File: src/rtl/output_writeback.sv
// output_writeback: buffers the convolution result stream in a small
// register FIFO and writes each sample to external memory.
// Ports:
//   clk, arst_in          clock, async active-high reset
//   start                 pulse in IDLE: clear counters/flags, begin a map
//   in_data/in_valid      signed result sample, no backpressure
//   in_x/in_y/in_ch       sample coordinates
//   ext_mem_write_*       memory write port (addr, din, en, ready)
//   busy/done/overflow    status; done pulses once per map
//   words_written         completed memory writes in this map
module output_writeback #(
    parameter int IO_DATA_WIDTH      = 16,
    parameter int EXT_MEM_WIDTH      = 32,
    parameter int EXT_MEM_HEIGHT     = 1 << 20,
    parameter int FEATURE_MAP_WIDTH  = 1024,
    parameter int FEATURE_MAP_HEIGHT = 1024,
    parameter int OUTPUT_NB_CHANNELS = 64,
    parameter int LOG2_OF_FIFO_DEPTH = 3,
    parameter int BASE_ADDR          = 0,
    localparam int AW    = $clog2(EXT_MEM_HEIGHT),
    localparam int XW    = $clog2(FEATURE_MAP_WIDTH),
    localparam int YW    = $clog2(FEATURE_MAP_HEIGHT),
    localparam int CHW   = $clog2(OUTPUT_NB_CHANNELS),
    localparam int TOTAL = FEATURE_MAP_WIDTH * FEATURE_MAP_HEIGHT
                           * OUTPUT_NB_CHANNELS,
    localparam int CNTW  = $clog2(TOTAL) + 1
) (
    input  logic                     clk,
    input  logic                     arst_in,
    input  logic                     start,
    input  logic [IO_DATA_WIDTH-1:0] in_data,
    input  logic                     in_valid,
    input  logic [XW-1:0]            in_x,
    input  logic [YW-1:0]            in_y,
    input  logic [CHW-1:0]           in_ch,
    output logic [AW-1:0]            ext_mem_write_addr,
    output logic [EXT_MEM_WIDTH-1:0] ext_mem_din,
    output logic                     ext_mem_write_en,
    input  logic                     ext_mem_write_ready,
    output logic                     busy,
    output logic                     done,
    output logic                     overflow,
    output logic [CNTW-1:0]          words_written
);

    localparam int D  = 2 ** LOG2_OF_FIFO_DEPTH;
    localparam int PW = LOG2_OF_FIFO_DEPTH;
    localparam int FW = LOG2_OF_FIFO_DEPTH + 1;

    typedef enum logic [1:0] {
        IDLE,
        RUN,
        DRAIN,
        DONE
    } state_t;

    state_t state;

    logic [AW-1:0]            addr_mem [D];
    logic [EXT_MEM_WIDTH-1:0] data_mem [D];
    logic [PW-1:0]            wr_ptr;
    logic [PW-1:0]            rd_ptr;
    logic [FW-1:0]            count;
    logic [CNTW-1:0]          acc_cnt;

    logic        empty;
    logic        full;
    logic        push_req;
    logic        push;
    logic        pop;
    logic        drop;
    logic [63:0] addr_full;
    logic [AW-1:0]            push_addr;
    logic [EXT_MEM_WIDTH-1:0] push_data;

    // Address is formed at full 64-bit width, then wrapped to the memory.
    assign addr_full = 64'(BASE_ADDR)
                     + (64'(in_y) * 64'(FEATURE_MAP_WIDTH) + 64'(in_x))
                       * 64'(OUTPUT_NB_CHANNELS)
                     + 64'(in_ch);
    assign push_addr = addr_full[AW-1:0];
    assign push_data = EXT_MEM_WIDTH'($signed(in_data));

    assign busy  = (state == RUN) || (state == DRAIN);
    assign done  = (state == DONE);
    assign empty = (count == '0);
    assign full  = (count == FW'(D));

    assign ext_mem_write_en = busy && !empty;
    assign pop      = ext_mem_write_en && ext_mem_write_ready;
    assign push_req = (state == RUN) && in_valid;
    // A full FIFO still accepts when the head leaves in the same cycle.
    assign push     = push_req && (!full || pop);
    assign drop     = push_req && full && !pop;

    assign ext_mem_write_addr = ext_mem_write_en ? addr_mem[rd_ptr] : '0;
    assign ext_mem_din        = ext_mem_write_en ? data_mem[rd_ptr] : '0;

    always_ff @(posedge clk) begin
        if (push) begin
            addr_mem[wr_ptr] <= push_addr;
            data_mem[wr_ptr] <= push_data;
        end
    end

    always_ff @(posedge clk or posedge arst_in) begin
        if (arst_in) begin
            wr_ptr <= '0;
            rd_ptr <= '0;
            count  <= '0;
        end else begin
            if (push) wr_ptr <= wr_ptr + PW'(1);
            if (pop)  rd_ptr <= rd_ptr + PW'(1);
            unique case ({push, pop})
                2'b10:   count <= count + FW'(1);
                2'b01:   count <= count - FW'(1);
                default: count <= count;
            endcase
        end
    end

    always_ff @(posedge clk or posedge arst_in) begin
        if (arst_in) begin
            state         <= IDLE;
            acc_cnt       <= '0;
            overflow      <= 1'b0;
            words_written <= '0;
        end else begin
            if (pop)      words_written <= words_written + CNTW'(1);
            if (drop)     overflow      <= 1'b1;
            // Dropped samples still count so the map always completes.
            if (push_req) acc_cnt       <= acc_cnt + CNTW'(1);
            unique case (state)
                IDLE: begin
                    if (start) begin
                        state         <= RUN;
                        acc_cnt       <= '0;
                        overflow      <= 1'b0;
                        words_written <= '0;
                    end
                end
                RUN: begin
                    if (push_req && acc_cnt == CNTW'(TOTAL - 1))
                        state <= DRAIN;
                end
                DRAIN: begin
                    if (empty) state <= DONE;
                end
                DONE: state <= IDLE;
                default: state <= IDLE;
            endcase
        end
    end

endmodule

File: config.mk
export PLATFORM = ihp-sg13g2
export DESIGN_NAME = output_writeback
export DESIGN_NICKNAME = d
export VERILOG_FILES = /design/src/rtl/output_writeback.sv
export SDC_FILE = /design/constraint.sdc
export NUM_CORES = 1
export LEC_CHECK = 0
export BUFFER_PORTS_ARGS = -buffer_cell sg13g2_buf_2
export CORE_MARGIN = 20
export CORE_UTILIZATION = 60
export CTS_CLUSTER_DIAMETER = 80
export DETAILED_ROUTE_END_ITERATION = 12
export GPL_TIMING_DRIVEN = 0
export MAX_ROUTING_LAYER = Metal4
export PLACE_DENSITY_LB_ADDON = 0.3
export SLEW_MARGIN = 0
export SYNTH_ARGS = -nofsm -noshare
export SYNTH_HDL_FRONTEND = slang
export SYNTH_SLANG_ARGS = --single-unit
File: constraint.sdc
create_clock -name clk -period 1.8 [get_ports clk]
set_input_delay 0.09 -clock clk [delete_from_list [all_inputs] [get_ports clk]]
set_output_delay 0.09 -clock clk [all_outputs]
set_load 0.02 [all_outputs]
-- Word-level counts from Yosys, hierarchy flattened
Memories as Yosys holds them, arrays and structs flattened.
Index checks and enable logic that the tools add are counted.
- input bits: 47
- memory bits (writable): 416
- memories: 2
- bits in registers: 67
- $add $sub $neg: 8
- equality and inequality tests: 10
- mux-type cells: 18
- reductions and logical operators: 16
- memory list (name ; depth ; width ; read ports ; clocked after memory_dff ; write ports ; RTL line ; text):
    data_mem ; 8 ; 32 ; 1 ; 0 ; 1 ; 60 ; logic [EXT_MEM_WIDTH-1:0] data_mem [D];
    addr_mem ; 8 ; 20 ; 1 ; 0 ; 1 ; 59 ; logic [AW-1:0] addr_mem [D];
- operators with widths (kind ; count):
    two-way mux 27 bit ; 6
    adder 27 x 1 -> 27 bit (second input constant) ; 2
    two-way mux 32 bit ; 1
    equality test 27 x 26 -> 1 bit (second input constant) ; 1
    adder 20 x 6 -> 20 bit ; 1
    two-way mux 20 bit ; 1
    adder 14 x 10 -> 14 bit ; 1
    one-hot mux 2 bit (4 select lines) ; 1
    one-hot mux 4 bit (2 select lines) ; 1
    logical AND 1 bit ; 7
    adder 3 x 1 -> 3 bit (second input constant) ; 2
    equality test 2 bit (second input constant) ; 3
    two-way mux 2 bit ; 3
    two-way mux 1 bit ; 5
    adder 4 x 1 -> 4 bit (second input constant) ; 1
    equality test 2 x 1 -> 1 bit (second input constant) ; 2
    equality test 4 bit (second input constant) ; 1
    logical NOT 4 bit ; 1
    inequality test 2 bit (second input constant) ; 2
    subtractor 4 x 1 -> 4 bit (second input constant) ; 1
    logical NOT 1 bit ; 3
    AND reduction 3 bit ; 1
    logical NOT 2 bit ; 1
    logical OR 1 bit ; 2
    other kinds (2) ; 2

-- Longest topological paths before layout
Gate-level depths: netlist (run 1).
- word-level depth: 9
- gate-level depth with buffers: 11
- gate-level depth less buffers: 5

-- Least setup slack after synthesis (run 1)
OpenSTA, ideal clock, no wires.
- kind: reg-to-output
- start: register rd_ptr[0]
- end: output ext_mem_din[16]
- arrival: 1588 ps
- setup slack: 122 ps
- required time: 1710 ps
- stages on the path, launching flop included: 8
- buffers on the path: 4
- path through: dfrbpq_1 buf_1 buf_2 buf_1 mux4_1 nand2_1 a21oi_1 buf_1
- cells in the longest elaborated chain, start to end: 2
- ends and longest elaborated chain (item ; RTL line ; text):
    start: declaration ; 62 ; logic [PW-1:0] rd_ptr;
    start signal: assignment ; 113 ; if (pop) rd_ptr <= rd_ptr + PW'(1);
    memory read (8 x 32 bit) ; -- ;
    two-way mux 32 bit ; 97 ; assign ext_mem_din = ext_mem_write_en ? data_mem[rd_ptr] : '0;
    end: declaration ; 37 ; output logic [EXT_MEM_WIDTH-1:0] ext_mem_din,
Every way passes these cells.

-- Worst setup path after layout (run 1)
- start: register state[1]
- end: output ext_mem_din[19]
- cells in the longest elaborated chain, start to end: 4
- ends and longest elaborated chain (item ; RTL line ; text):
    start: declaration ; 57 ; state_t state;
    start signal: assignment ; 124 ; state <= IDLE;
    start signal: assignment ; 136 ; state <= RUN;
    start signal: assignment ; 144 ; state <= DRAIN;
    equality test 2 x 1 -> 1 bit or equality test 2 bit (tied branches) ; 84 ; assign busy = (state == RUN) || (state == DRAIN);
    logical OR 1 bit (*) ; 84 ;
    logical AND 1 bit (*) ; 89 ; assign ext_mem_write_en = busy && !empty;
    two-way mux 32 bit (*) ; 97 ;
Mark *: on every way between the ends. The rest lies on a longest branch, timed or not.

==> flow_metrics.env, run 1 <==
export IMPL_seqCellArea_um2=17390
export IMPL_drive_gt1_share_pct=15.23
export IMPL_min_to="state[0]"
export IMPL_antenna_left=0
export IMPL_wl_metal2_um=32680
export IMPL_cts_sinks=355
export IMPL_top_level_ports=130
export IMPL_cts_root_buffer="buf_8"
export IMPL_setup_viol=0
export IMPL_finalHoldViolCount=0
export IMPL_intPower_uw=26770
export IMPL_drv_cap=0
export IMPL_via_count=10850
export IMPL_report_final_slew_viol_count=0
export IMPL_rr_worst_depth=12
export IMPL_start_util_pct=60.89
export IMPL_hpwlAfterDp_um=41970
export IMPL_route_metal4_wl_um=1130
export IMPL_rows=59
export IMPL_drv_fanout=0
export IMPL_synth_cell_type_count=31
export IMPL_fin_nets=1824
export IMPL_cts_tree="done"
export IMPL_grt_antenna_before_repair=0
export IMPL_r2r_start="state[1]"
export IMPL_die_w_um=266.0
export IMPL_holdPathStages=4
export IMPL_swShare_pct=23.54
export IMPL_wirelength_um=58650
export IMPL_finalCritPeriodShare_pct=97.02
export IMPL_dieArea_um2=70740
export IMPL_io_buffers=87
export IMPL_fin_crit_ns=1.746
export IMPL_worst_r2r_setup_slack_ns=0.08
export IMPL_worstPathArrival_ns=1.66
export IMPL_crit_fanout=8
export IMPL_diodes=0
export IMPL_syn_inst=1245
export IMPL_via_per_inst=6.096
export IMPL_grt_pass1_wl_um=88230
export IMPL_core_um2=50310
export IMPL_syn_area_um2=30640
export IMPL_instances_no_fill=1779
export IMPL_cts_buffers=54
export IMPL_rsz0062_at_grt="yes"
export IMPL_clockPowerShare_pct=18.8
export IMPL_peakVddDrop_mv=10.22
export IMPL_grt_max_degree=9
export IMPL_drc_errors=0
export IMPL_overflow=0
export IMPL_holdCritStartpoint="start"
export IMPL_die_y_um=266.0
export IMPL_hold_buffers=0
export IMPL_clockBufferDepth=3
export IMPL_wl_per_cell_um=32.97
export IMPL_ys_seq_elements=355
export IMPL_switchingPower_uw=8240
export IMPL_place_inst=1704
export IMPL_hold_ws_ns=0.05478
export IMPL_avgSynthCellArea_um2=24.61
export IMPL_drtPass1Iterations=5
export IMPL_max_freq_mhz=572.6
export IMPL_multi_input_area_um2=11650
export IMPL_synth_seq_area_share_pct=56.77
export IMPL_cp_required_ns=1.71
export IMPL_max_slew_margin_pct=87.30
export IMPL_insertion_delay_ns=0.32
export IMPL_grt_pass1_vias=11720
export IMPL_cts_htree_levels=3
export IMPL_clk_pin_slew_worst_paths_ns=0.03
export IMPL_power_frac_comb_pct=33.7
export IMPL_cp_start_kind="flip-flop"
export IMPL_leakage_uw=1.129
export IMPL_grt_usage_pct=14.88
export IMPL_syn_to_final_growth_pct=23.76
export IMPL_hold_path_class="input port to flip-flop"
export IMPL_p_seq_share_pct=47.5
export IMPL_r2r_end="data_mem[3][14]"
export IMPL_wl_metal3_um=24840
export IMPL_n_tap_cell=0
export IMPL_gp_congestion=0.6938
export IMPL_p_per_area_nw_per_um2=923.3
export IMPL_fin_skew_ns=0.01001
export IMPL_worst_setup_path_end_kind="output pin"
export IMPL_synth_warnings=1
export IMPL_first_iter_violations=533
export IMPL_crit_type="flip-flop to output pin"
export IMPL_fill_cells=1802
export IMPL_outcome="finished clean"
export IMPL_tightest_slew_ns=0.3184
worst max path at each step:
stage               cells after the start              end  slack, ns       from
floorplan                               7  ext_mem_din[16]       0.12  rd_ptr[0]
global placement                        2        rd_ptr[2]      -0.14    arst_in
detailed placement                     14   data_mem[3][2]      -0.64   count[0]
CTS                                    11  ext_mem_din[29]      -0.01   state[0]
global route                            9  ext_mem_din[31]      -0.10  rd_ptr[2]
finish                                 11  ext_mem_din[19]       0.05   state[1]
what timing repair did:
| action | CTS | global route |
|---|---|---|
| gates cloned | 0 | 0 |
| endpoints found under the setup margin | 318 | 229 |
| resized for setup | 125 | 75 |
| setup buffers | 7 | 17 |
| pin swaps | 4 | 4 |
power groups by stage:
stage | sequential (µW) | combinational [µW] | clock [µW]
finish | 16600 | 11800 | 6590
global route | 16900 | 12600 | 6890
CTS | 16600 | 10500 | 6620
detailed placement | 16700 | 9960 | 0
global placement | 16500 | 9480 | 0
floorplan | 16200 | 7310 | 0
logic make-up (layout without fill, tap and decap cells):
| group | after synthesis | in the layout | synth area share, % |
|---|---|---|---|
| XOR/XNOR | 55 | 55 | 2.606 |
| other | 1 | 288 | 0.02369 |
| buffers and inverters | 157 | 404 | 5.253 |
| multiplexers | 361 | 361 | 26.07 |
| flip-flops | 355 | 355 | 56.77 |
| AO/OA/AOI/OAI | 60 | 60 | 1.806 |
| AND/OR/NAND/NOR | 256 | 256 | 7.474 |
registers in the layout, indices dropped and copies added (netlist names):
register and cells:
acc_cnt 27, addr_mem 160, count 4, data_mem 128, overflow 1, rd_ptr 3, state 2, words_written 27
wr_ptr 3
metrics by stage:
step                      setup TNS, ns  utilization (%)  power (µW)  setup WS (ns)  instance area, µm²
after CTS                      -0.07668            73.86       33690       -0.01315               37160
after detailed placement        -119.44            67.83       26640        -0.6385               34130
final                                 0            75.36       35010        0.05356               37920
after global placement           -10.00            66.60       26030        -0.1390               33510
after floorplan                       0                -       23550         0.1215               32720
after global routing             -1.338            75.36       36340        -0.1024               37920
area by class of cell:
| cell class | count | area share [%] |
|---|---|---|
| flip-flops and latches | 355 | 45.87 |
| tie cells | 288 | 5.513 |
| multi-input cells | 732 | 30.74 |
| repair buffers | 196 | 6.666 |
| clock buffers | 58 | 6.422 |
| plain buffers | 136 | 4.589 |
| inverters | 14 | 0.2010 |
layout by cell type, fill, tap and decap left out, types with 2 or more instances in the layout:
cell type / count
mux2_1: 289
and4_1: 7
buf_16: 53
mux4_1: 72
nor2_1: 57
xnor2_1: 37
nand2b_1: 38
tiehi: 288
nand3b_1: 3
or3_1: 7
nand3_1: 19
nand2_1: 56
nand4_1: 20
a22oi_1: 2
nor2b_1: 5
a21oi_2: 5
inv_1: 14
buf_4: 33
nor3_1: 12
nor4_1: 15
buf_1: 127
and3_1: 5
a21oi_1: 42
o21ai_1: 11
buf_2: 88
buf_8: 89
dfrbpq_1: 354
xor2_1: 18
and2_1: 8
cell usage after synthesis (all sizes together):
cell / count / share of area (%)
nand4: 20 / 0.71
and3: 5 / 0.21
xor2: 18 / 0.85
nand2b: 38 / 1.1
mux2: 289 / 17
a21oi: 47 / 1.4
nand3b: 3 / 0.12
o21ai: 11 / 0.33
dfrbpq: 355 / 57
inv: 14 / 0.25
and2: 8 / 0.24
mux4: 72 / 9.0
xnor2: 37 / 1.8
nor3: 12 / 0.36
nand2: 57 / 1.4
nand3: 19 / 0.56
or4: 1 / 0.047
or2: 1 / 0.030
tiehi: 1 / 0.024
nor4: 16 / 0.60
and4: 7 / 0.33
or3: 7 / 0.29
buf: 143 / 5.0
nor2b: 5 / 0.15
a22oi: 2 / 0.071
nor2: 57 / 1.4
metal layers:
| layer | part of all wire, % | GRT usage [%] | vias up |
|---|---|---|---|
| Metal5 | 0 | - | - |
| Metal3 | 42 | 16.63 | 178 |
| Metal4 | 1.9 | 0.1169 | 0 |
| Metal1 | - | - | 5537 |
| Metal2 | 56 | 27.43 | 5130 |
critical path, stage by stage, from the launching register on:
cell and delay [ns]:
dfrbpq_1 0.18, buf_8 0.08, xor2_1 0.16, buf_2 0.13, nand2_2 0.08, buf_8 0.12, buf_16 0.08, buf_16 0.07
a21oi_2 0.12, buf_8 0.13, buf_2 0.09, buf_8 0.08
(Power assumes the default switching activity.)
==> inputs of run 2 (changes only) <==
==> constraint.sdc (replaced) <==
create_clock -name clk -period 1.8 [get_ports clk]
set_input_delay 0.27 -clock clk [delete_from_list [all_inputs] [get_ports clk]]
set_output_delay 0.27 -clock clk [all_outputs]
set_load 0.02 [all_outputs]
==> run 2 against run 1 <==
Net effect:
- the flow now finishes with violations (negative setup slack)
- cell count up 1.9%
- critical path depth down 2
- core utilization up 2.8 points
- clock power down 0.6%
- sequential share of layout area down 1.6 points
- routed wire length up 7.4%
- register-to-register slack worse by 0.10 ns
- final area up 3.7%
- sequential power about the same
- global-route usage up 0.22 points
- count of clock-buffer cells in the layout down 1
- sequential cell count unchanged
- critical endpoint is now ext_mem_din[16]
- largest power group unchanged
==> flow_metrics.env, run 2 (synthesis gave the netlist of run 1 again) <==
export IMPL_outcome="finished, violations left"
export IMPL_violations="negative setup slack"
export IMPL_cp_required_ns=1.53
export IMPL_n_tap_cell=0
export IMPL_overflow=0
export IMPL_insertion_delay_ns=0.33
export IMPL_grt_pass1_vias=11850
export IMPL_instances_no_fill=1812
export IMPL_gp_congestion=0.7005
export IMPL_fin_crit_ns=1.849
export IMPL_drc_errors=0
export IMPL_drv_cap=0
export IMPL_drtPass1Iterations=5
export IMPL_tightest_slew_ns=0.2691
export IMPL_start_util_pct=60.89
export IMPL_rows=59
export IMPL_die_w_um=266.0
export IMPL_clockBufferDepth=3
export IMPL_drive_gt1_share_pct=17.27
export IMPL_syn_to_final_growth_pct=28.39
export IMPL_switchingPower_uw=8846
export IMPL_largest_reg_flops=160
export IMPL_cts_buffers=54
export IMPL_worst_setup_path_end_kind="output pin"
export IMPL_leakage_uw=1.084
export IMPL_crit_type="flip-flop to output pin"
export IMPL_grt_usage_pct=15.10
export IMPL_cpPeakStageDelay_ns=0.21
export IMPL_peakVddDrop_mv=10.49
export IMPL_wl_per_cell_um=34.75
export IMPL_clockPowerShare_pct=17.9
export IMPL_top_level_ports=130
export IMPL_finalCritPeriodShare_pct=102.7
export IMPL_crit_fanout=8
export IMPL_setup_viol=20
export IMPL_via_per_inst=6.224
export IMPL_wirelength_um=62970
export IMPL_hold_path_class="input port to flip-flop"
export IMPL_cts_tree="done"
export IMPL_max_slew_margin_pct=89.27
export IMPL_cts_root_buffer="buf_8"
export IMPL_diodes=0
export IMPL_reg_top3="addr_mem (160), data_mem (128)"
export IMPL_cts_sinks=355
export IMPL_power_total_uw=36640
export IMPL_place_inst=1705
export IMPL_finalHoldViolCount=0
export IMPL_first_iter_violations=716
export IMPL_clk_pin_slew_worst_paths_ns=0.03
export IMPL_cp_start_kind="flip-flop"
export IMPL_grt_max_degree=9
export IMPL_fill_cells=1664
export IMPL_antenna_left=0
export IMPL_p_per_area_nw_per_um2=931.6
export IMPL_cts_htree_levels=3
export IMPL_swShare_pct=24.14
export IMPL_via_count=11280
export IMPL_fin_skew_ns=0.007978
export IMPL_core_um2=50310
export IMPL_power_frac_comb_pct=36.4
export IMPL_p_seq_share_pct=45.7
export IMPL_layout_common_cells="dfrbpq_1 (349), mux2_1 (289), tiehi (288), buf_1 (144), buf_8 (99)"
export IMPL_layout_setup_ws_ns=-0.04919
export IMPL_dieArea_um2=70740
export IMPL_drv_fanout=0
export IMPL_grt_antenna_before_repair=0
export IMPL_hpwlAfterDp_um=41320
export IMPL_worstPathCellList="buf_8 -> buf_16 -> buf_16 -> mux4_1 -> nand2b_1 -> a21oi_2 -> buf_8 -> buf_8 -> buf_16"
export IMPL_die_y_um=266.0
export IMPL_max_freq_mhz=540.8
export IMPL_io_buffers=87
export IMPL_top_register="addr_mem"
export IMPL_worstPathArrival_ns=1.58
export IMPL_layout_commonest_cell="dfrbpq_1"
export IMPL_report_final_slew_viol_count=0
export IMPL_setup_tns_ns=-0.6837
export IMPL_rsz0062_at_grt="yes"
export IMPL_slowest_stage="dfrbpq_2"
export IMPL_grt_pass1_wl_um=89040
export IMPL_intPower_uw=27800
export IMPL_fin_nets=1856
run 2: path summary, 6_finish.rpt:
path                       slack, ns  depth (start not counted)                 to  startpoint
min in group asynchronous       0.33                          3         acc_cnt[4]     arst_in
hold reg to reg                 0.30                          1           count[3]    count[3]
max in group asynchronous       0.90                          5  words_written[16]     arst_in
setup reg to reg               -0.02                         11   words_written[8]    count[0]
setup / recovery               -0.05                          9    ext_mem_din[16]   rd_ptr[0]
hold / removal                  0.24                          2     data_mem[7][0]  in_data[0]
run 2: layer usage:
| layer | GRT usage, % | routed length [µm] |
|---|---|---|
| Metal2 | 27.81 | 34890 |
| Metal3 | 16.79 | 25950 |
| Metal4 | 0.2460 | 2128 |
| Metal5 | - | 0 |
run 2: worst max-delay path, delay by kind of cell, from the launching register on:
kind                   cells  cell delay [ns]
buffers and inverters      6             0.55
DFF                        1             0.21
muxes                      1             0.21
AOI/OAI and AO/OA          1             0.19
and+or+nand+nor            1             0.09
run 2: metrics by stage:
stage	util (%)	hold WS, ns	setup slack (ns)	instance area (µm²)
final	78.18	0.2431	-0.04919	39330
after global routing	78.18	0.2095	-0.1692	39330
after CTS	75.55	0.2168	-0.05182	38010
after detailed placement	67.85	0.2933	-0.6057	34140
after global placement	66.61	0.2876	-0.3206	33510
after floorplan	-	0.2675	0.1244	32720
run 2: cell type report:
| cell class | count | area, µm² | area share (%) |
|---|---|---|---|
| timing repair buffer | 229 | 3611 | 9.179 |
| buffer | 135 | 1974 | 5.019 |
| clock inverter | 2 | 16.33 | 0.04151 |
| sequential | 355 | 17400 | 44.24 |
| clock buffer | 57 | 2390 | 6.075 |
| multi-input combinational | 732 | 11780 | 29.94 |
| inverter | 14 | 76.20 | 0.1937 |
| tie | 288 | 2090 | 5.314 |
run 2: power groups by stage:
stage / Clock, µW / Sequential (µW) / Combinational [µW]
2_1_floorplan: 0 / 16200 / 7310
3_3_place_gp: 0 / 16600 / 9490
3_5_place_dp: 0 / 16700 / 9970
4_1_cts: 6510 / 16600 / 11800
5_1_grt: 6830 / 17000 / 14100
6_report: 6550 / 16700 / 13300
run 2: repair_timing:
item                       4_1_cts  5_1_grt
setup buffers                   30       32
resized for setup              206      108
setup endpoints to repair      323      265
hold buffers                     0        0
pin swaps                        5       14
==> inputs of run 3 (changes only) <==
- ABC_AREA: default -> 1
- CORE_UTILIZATION: 60 -> 59
==> run 3 against run 2 <==
Net effect:
- the flow still finishes with violations (negative setup slack)
- register-to-register slack worse by 0.83 ns
- setup slack worse by 0.80 ns
- routed wire length up 85%
- sequential power down 3%
- critical endpoint is now acc_cnt[18]
- largest power group unchanged
- highest routed layer unchanged
==> flow_metrics.env, run 3 <==
export IMPL_setup_viol=376
export IMPL_p_per_area_nw_per_um2=885.3
export IMPL_synth_flop_cell="dfrbpq_1"
export IMPL_rsz0062_at_grt="yes"
export IMPL_io_buffers=123
export IMPL_start_util_pct=60.61
export IMPL_synthMuxAreaShare_pct=0
export IMPL_fin_nets=2658
export IMPL_synthXorXnorAreaFrac_pct=0.5836
export IMPL_synthTopCellsByCount="nand2_1 (360), dfrbpq_1 (355), o21ai_1 (292)"
export IMPL_grt_usage_pct=22.76
export IMPL_hpwlAfterDp_um=56740
export IMPL_grt_max_degree=9
export IMPL_yosysMostFrequentCell="nand2_1"
export IMPL_drv_cap=0
export IMPL_tightest_slew_ns=0.3883
export IMPL_cp_start_kind="flip-flop"
export IMPL_layout_common_cells="dfrbpq_1 (350), o21ai_1 (292), nand2_1 (291), tiehi (288), buf_1 (176)"
export IMPL_syn_to_final_growth_pct=43.95
export IMPL_top_register="addr_mem"
export IMPL_multi_input_area_um2=11440
export IMPL_max_freq_mhz=378.0
export IMPL_violations="negative setup slack"
export IMPL_cp_required_ns=1.98
export IMPL_largest_reg_flops=160
export IMPL_die_w_um=264.9
export IMPL_max_slew_margin_pct=84.51
export IMPL_fill_cells=1148
export IMPL_syn_area_um2=29850
export IMPL_finalHoldViolCount=0
export IMPL_clk_pin_slew_worst_paths_ns=0.03
export IMPL_place_ws_ns=-0.8973
export IMPL_grt_pass1_wl_um=131100
export IMPL_cts_root_buffer="buf_8"
export IMPL_synth_seq_area_share_pct=58.27
export IMPL_outcome="finished, violations left"
export IMPL_cts_buffers=54
export IMPL_crit_type="flip-flop to flip-flop"
export IMPL_avgSynthCellArea_um2=16.28
export IMPL_crit_fanout=3
export IMPL_hold_ws_ns=0.2764
export IMPL_core_um2=49250
export IMPL_clockBufferDepth=3
export IMPL_synth_cell_type_count=27
export IMPL_drive_gt1_share_pct=23.91
export IMPL_synth_warnings=1
export IMPL_ys_seq_elements=355
export IMPL_grt_antenna_before_repair=0
export IMPL_diodes=0
export IMPL_first_iter_violations=3037
export IMPL_layout_commonest_cell="dfrbpq_1"
export IMPL_top_level_ports=130
export IMPL_cts_htree_levels=3
export IMPL_via_per_inst=7.609
export IMPL_drv_fanout=0
export IMPL_fin_util_pct=87.24
export IMPL_via_count=19890
export IMPL_cp_common_cell="nand2_2"
export IMPL_cpPeakStageDelay_ns=0.21
export IMPL_syn_inst=1834
export IMPL_layout_setup_ws_ns=-0.8455
export IMPL_antenna_left=0
export IMPL_overflow=0
export IMPL_dieArea_um2=70190
export IMPL_wl_per_cell_um=44.62
export IMPL_synth_compound_area_share_pct=11.60
export IMPL_drtPass1Iterations=5
export IMPL_die_y_um=264.9
export IMPL_fin_skew_ns=0.01192
export IMPL_hold_path_class="input port to flip-flop"
export IMPL_n_tap_cell=0
export IMPL_synth_comb_area_leader="simple AND/OR/NAND/NOR gates"
export IMPL_cts_sinks=355
export IMPL_insertion_delay_ns=0.33
export IMPL_fin_crit_ns=2.646
export IMPL_synth_top_area_share_pct=58.27
export IMPL_finalCritPeriodShare_pct=147.0
export IMPL_seqCellArea_um2=17400
export IMPL_ys_top_cells_by_area="dfrbpq_1 (58%), o21ai_1 (8.9%), nand2_1 (8.8%), nand3_1 (4.6%), nand2b_1 (4.4%)"
export IMPL_rows=58
export IMPL_cts_tree="done"
export IMPL_gp_congestion=0.6499
export IMPL_report_final_slew_viol_count=0
export IMPL_grt_pass1_vias=16510
export IMPL_worstPathArrival_ns=2.83
export IMPL_worst_setup_path_end_kind="flip-flop"
export IMPL_leakage_uw=0.9040
export IMPL_reg_top3="addr_mem (160), data_mem (128)"
export IMPL_hold_buffers=0
export IMPL_peakVddDrop_mv=13.67
export IMPL_slowest_stage="dfrbpq_2"
export IMPL_synthSimpleGateAreaFrac_pct=24.28
export IMPL_drc_errors=0
export IMPL_wirelength_um=116600
export IMPL_synth_top_area_cell="dfrbpq_1"
## run 3: changes by cell type in the layout (fill, tap and decap cells not counted), moves of 32 or more
cell / delta
a22oi_1: +42
buf_1: +32
buf_2: +82
buf_8: +41
inv_1: +66
mux2_1: -289
mux4_1: -72
nand2_1: +239
nand2_2: +68
nand2b_1: +108
nand3_1: +132
o21ai_1: +281
## run 3: critical path: cells and delay by family, from the launching register on
kind | cells | cell delay (ns)
buffers and inverters | 4 | 0.43
DFF | 1 | 0.21
and+or+nand+nor | 22 | 1.86
## run 3: final timing paths
path,startpoint,depth (start not counted),slack (ns),endpoint
setup / recovery,state[1],26,-0.85,acc_cnt[18]
max in group asynchronous,arst_in,5,0.67,acc_cnt[11]
setup reg to reg,state[1],26,-0.85,acc_cnt[18]
min in group asynchronous,arst_in,3,0.38,wr_ptr[2]
hold / removal,in_data[10],3,0.28,data_mem[3][10]
hold reg to reg,addr_mem[2][16],2,0.29,addr_mem[2][16]
## run 3: routing by layer
metal | share of wire, % | track usage [%] | wire length, µm
Metal3 | 37 | 23.55 | 43130
Metal5 | 0 | - | 0
Metal2 | 41 | 41.18 | 47750
Metal4 | 22 | 3.361 | 25770
## run 3: final cells by class
class / count / share of cell area, %
multi-input cells: 1244 / 26.62
inverters: 95 / 1.271
tie cells: 288 / 4.865
plain buffers: 123 / 5.473
repair buffers: 450 / 15.65
flip-flops and latches: 355 / 40.50
clock inverters: 1 / 0.01689
clock buffers: 58 / 5.616
## run 3: stage by stage
step,instance area (µm²),setup TNS (ns),total power (µW),std cells
2_1_floorplan,31970,-6.349,21160,2121
3_3_place_gp,33090,-117.06,24120,2244
3_5_place_dp,34040,-174.44,24970,2375
4_1_cts,39450,-18.93,33440,2613
5_1_grt,42970,-100.89,38750,2614
6_report,42970,-69.14,38040,2614
## run 3: cells by family after synthesis
family	after synthesis
XOR/XNOR	12
other	1
AO/OA/AOI/OAI	373
flip-flops	355
AND/OR/NAND/NOR	859
buffers and inverters	234
## run 3: repair_timing
item | in CTS | in global routing
endpoints found under the setup margin | 374 | 381
resized for setup | 379 | 409
pin swaps | 38 | 53
setup buffers | 189 | 121
## run 3: power by group
part           total, µW  switching (µW)  internal, µW
sequential         16200            1390         14800
clock               6880            2610          4270
combinational      15000            8160          6820
total              38000           12200         25900
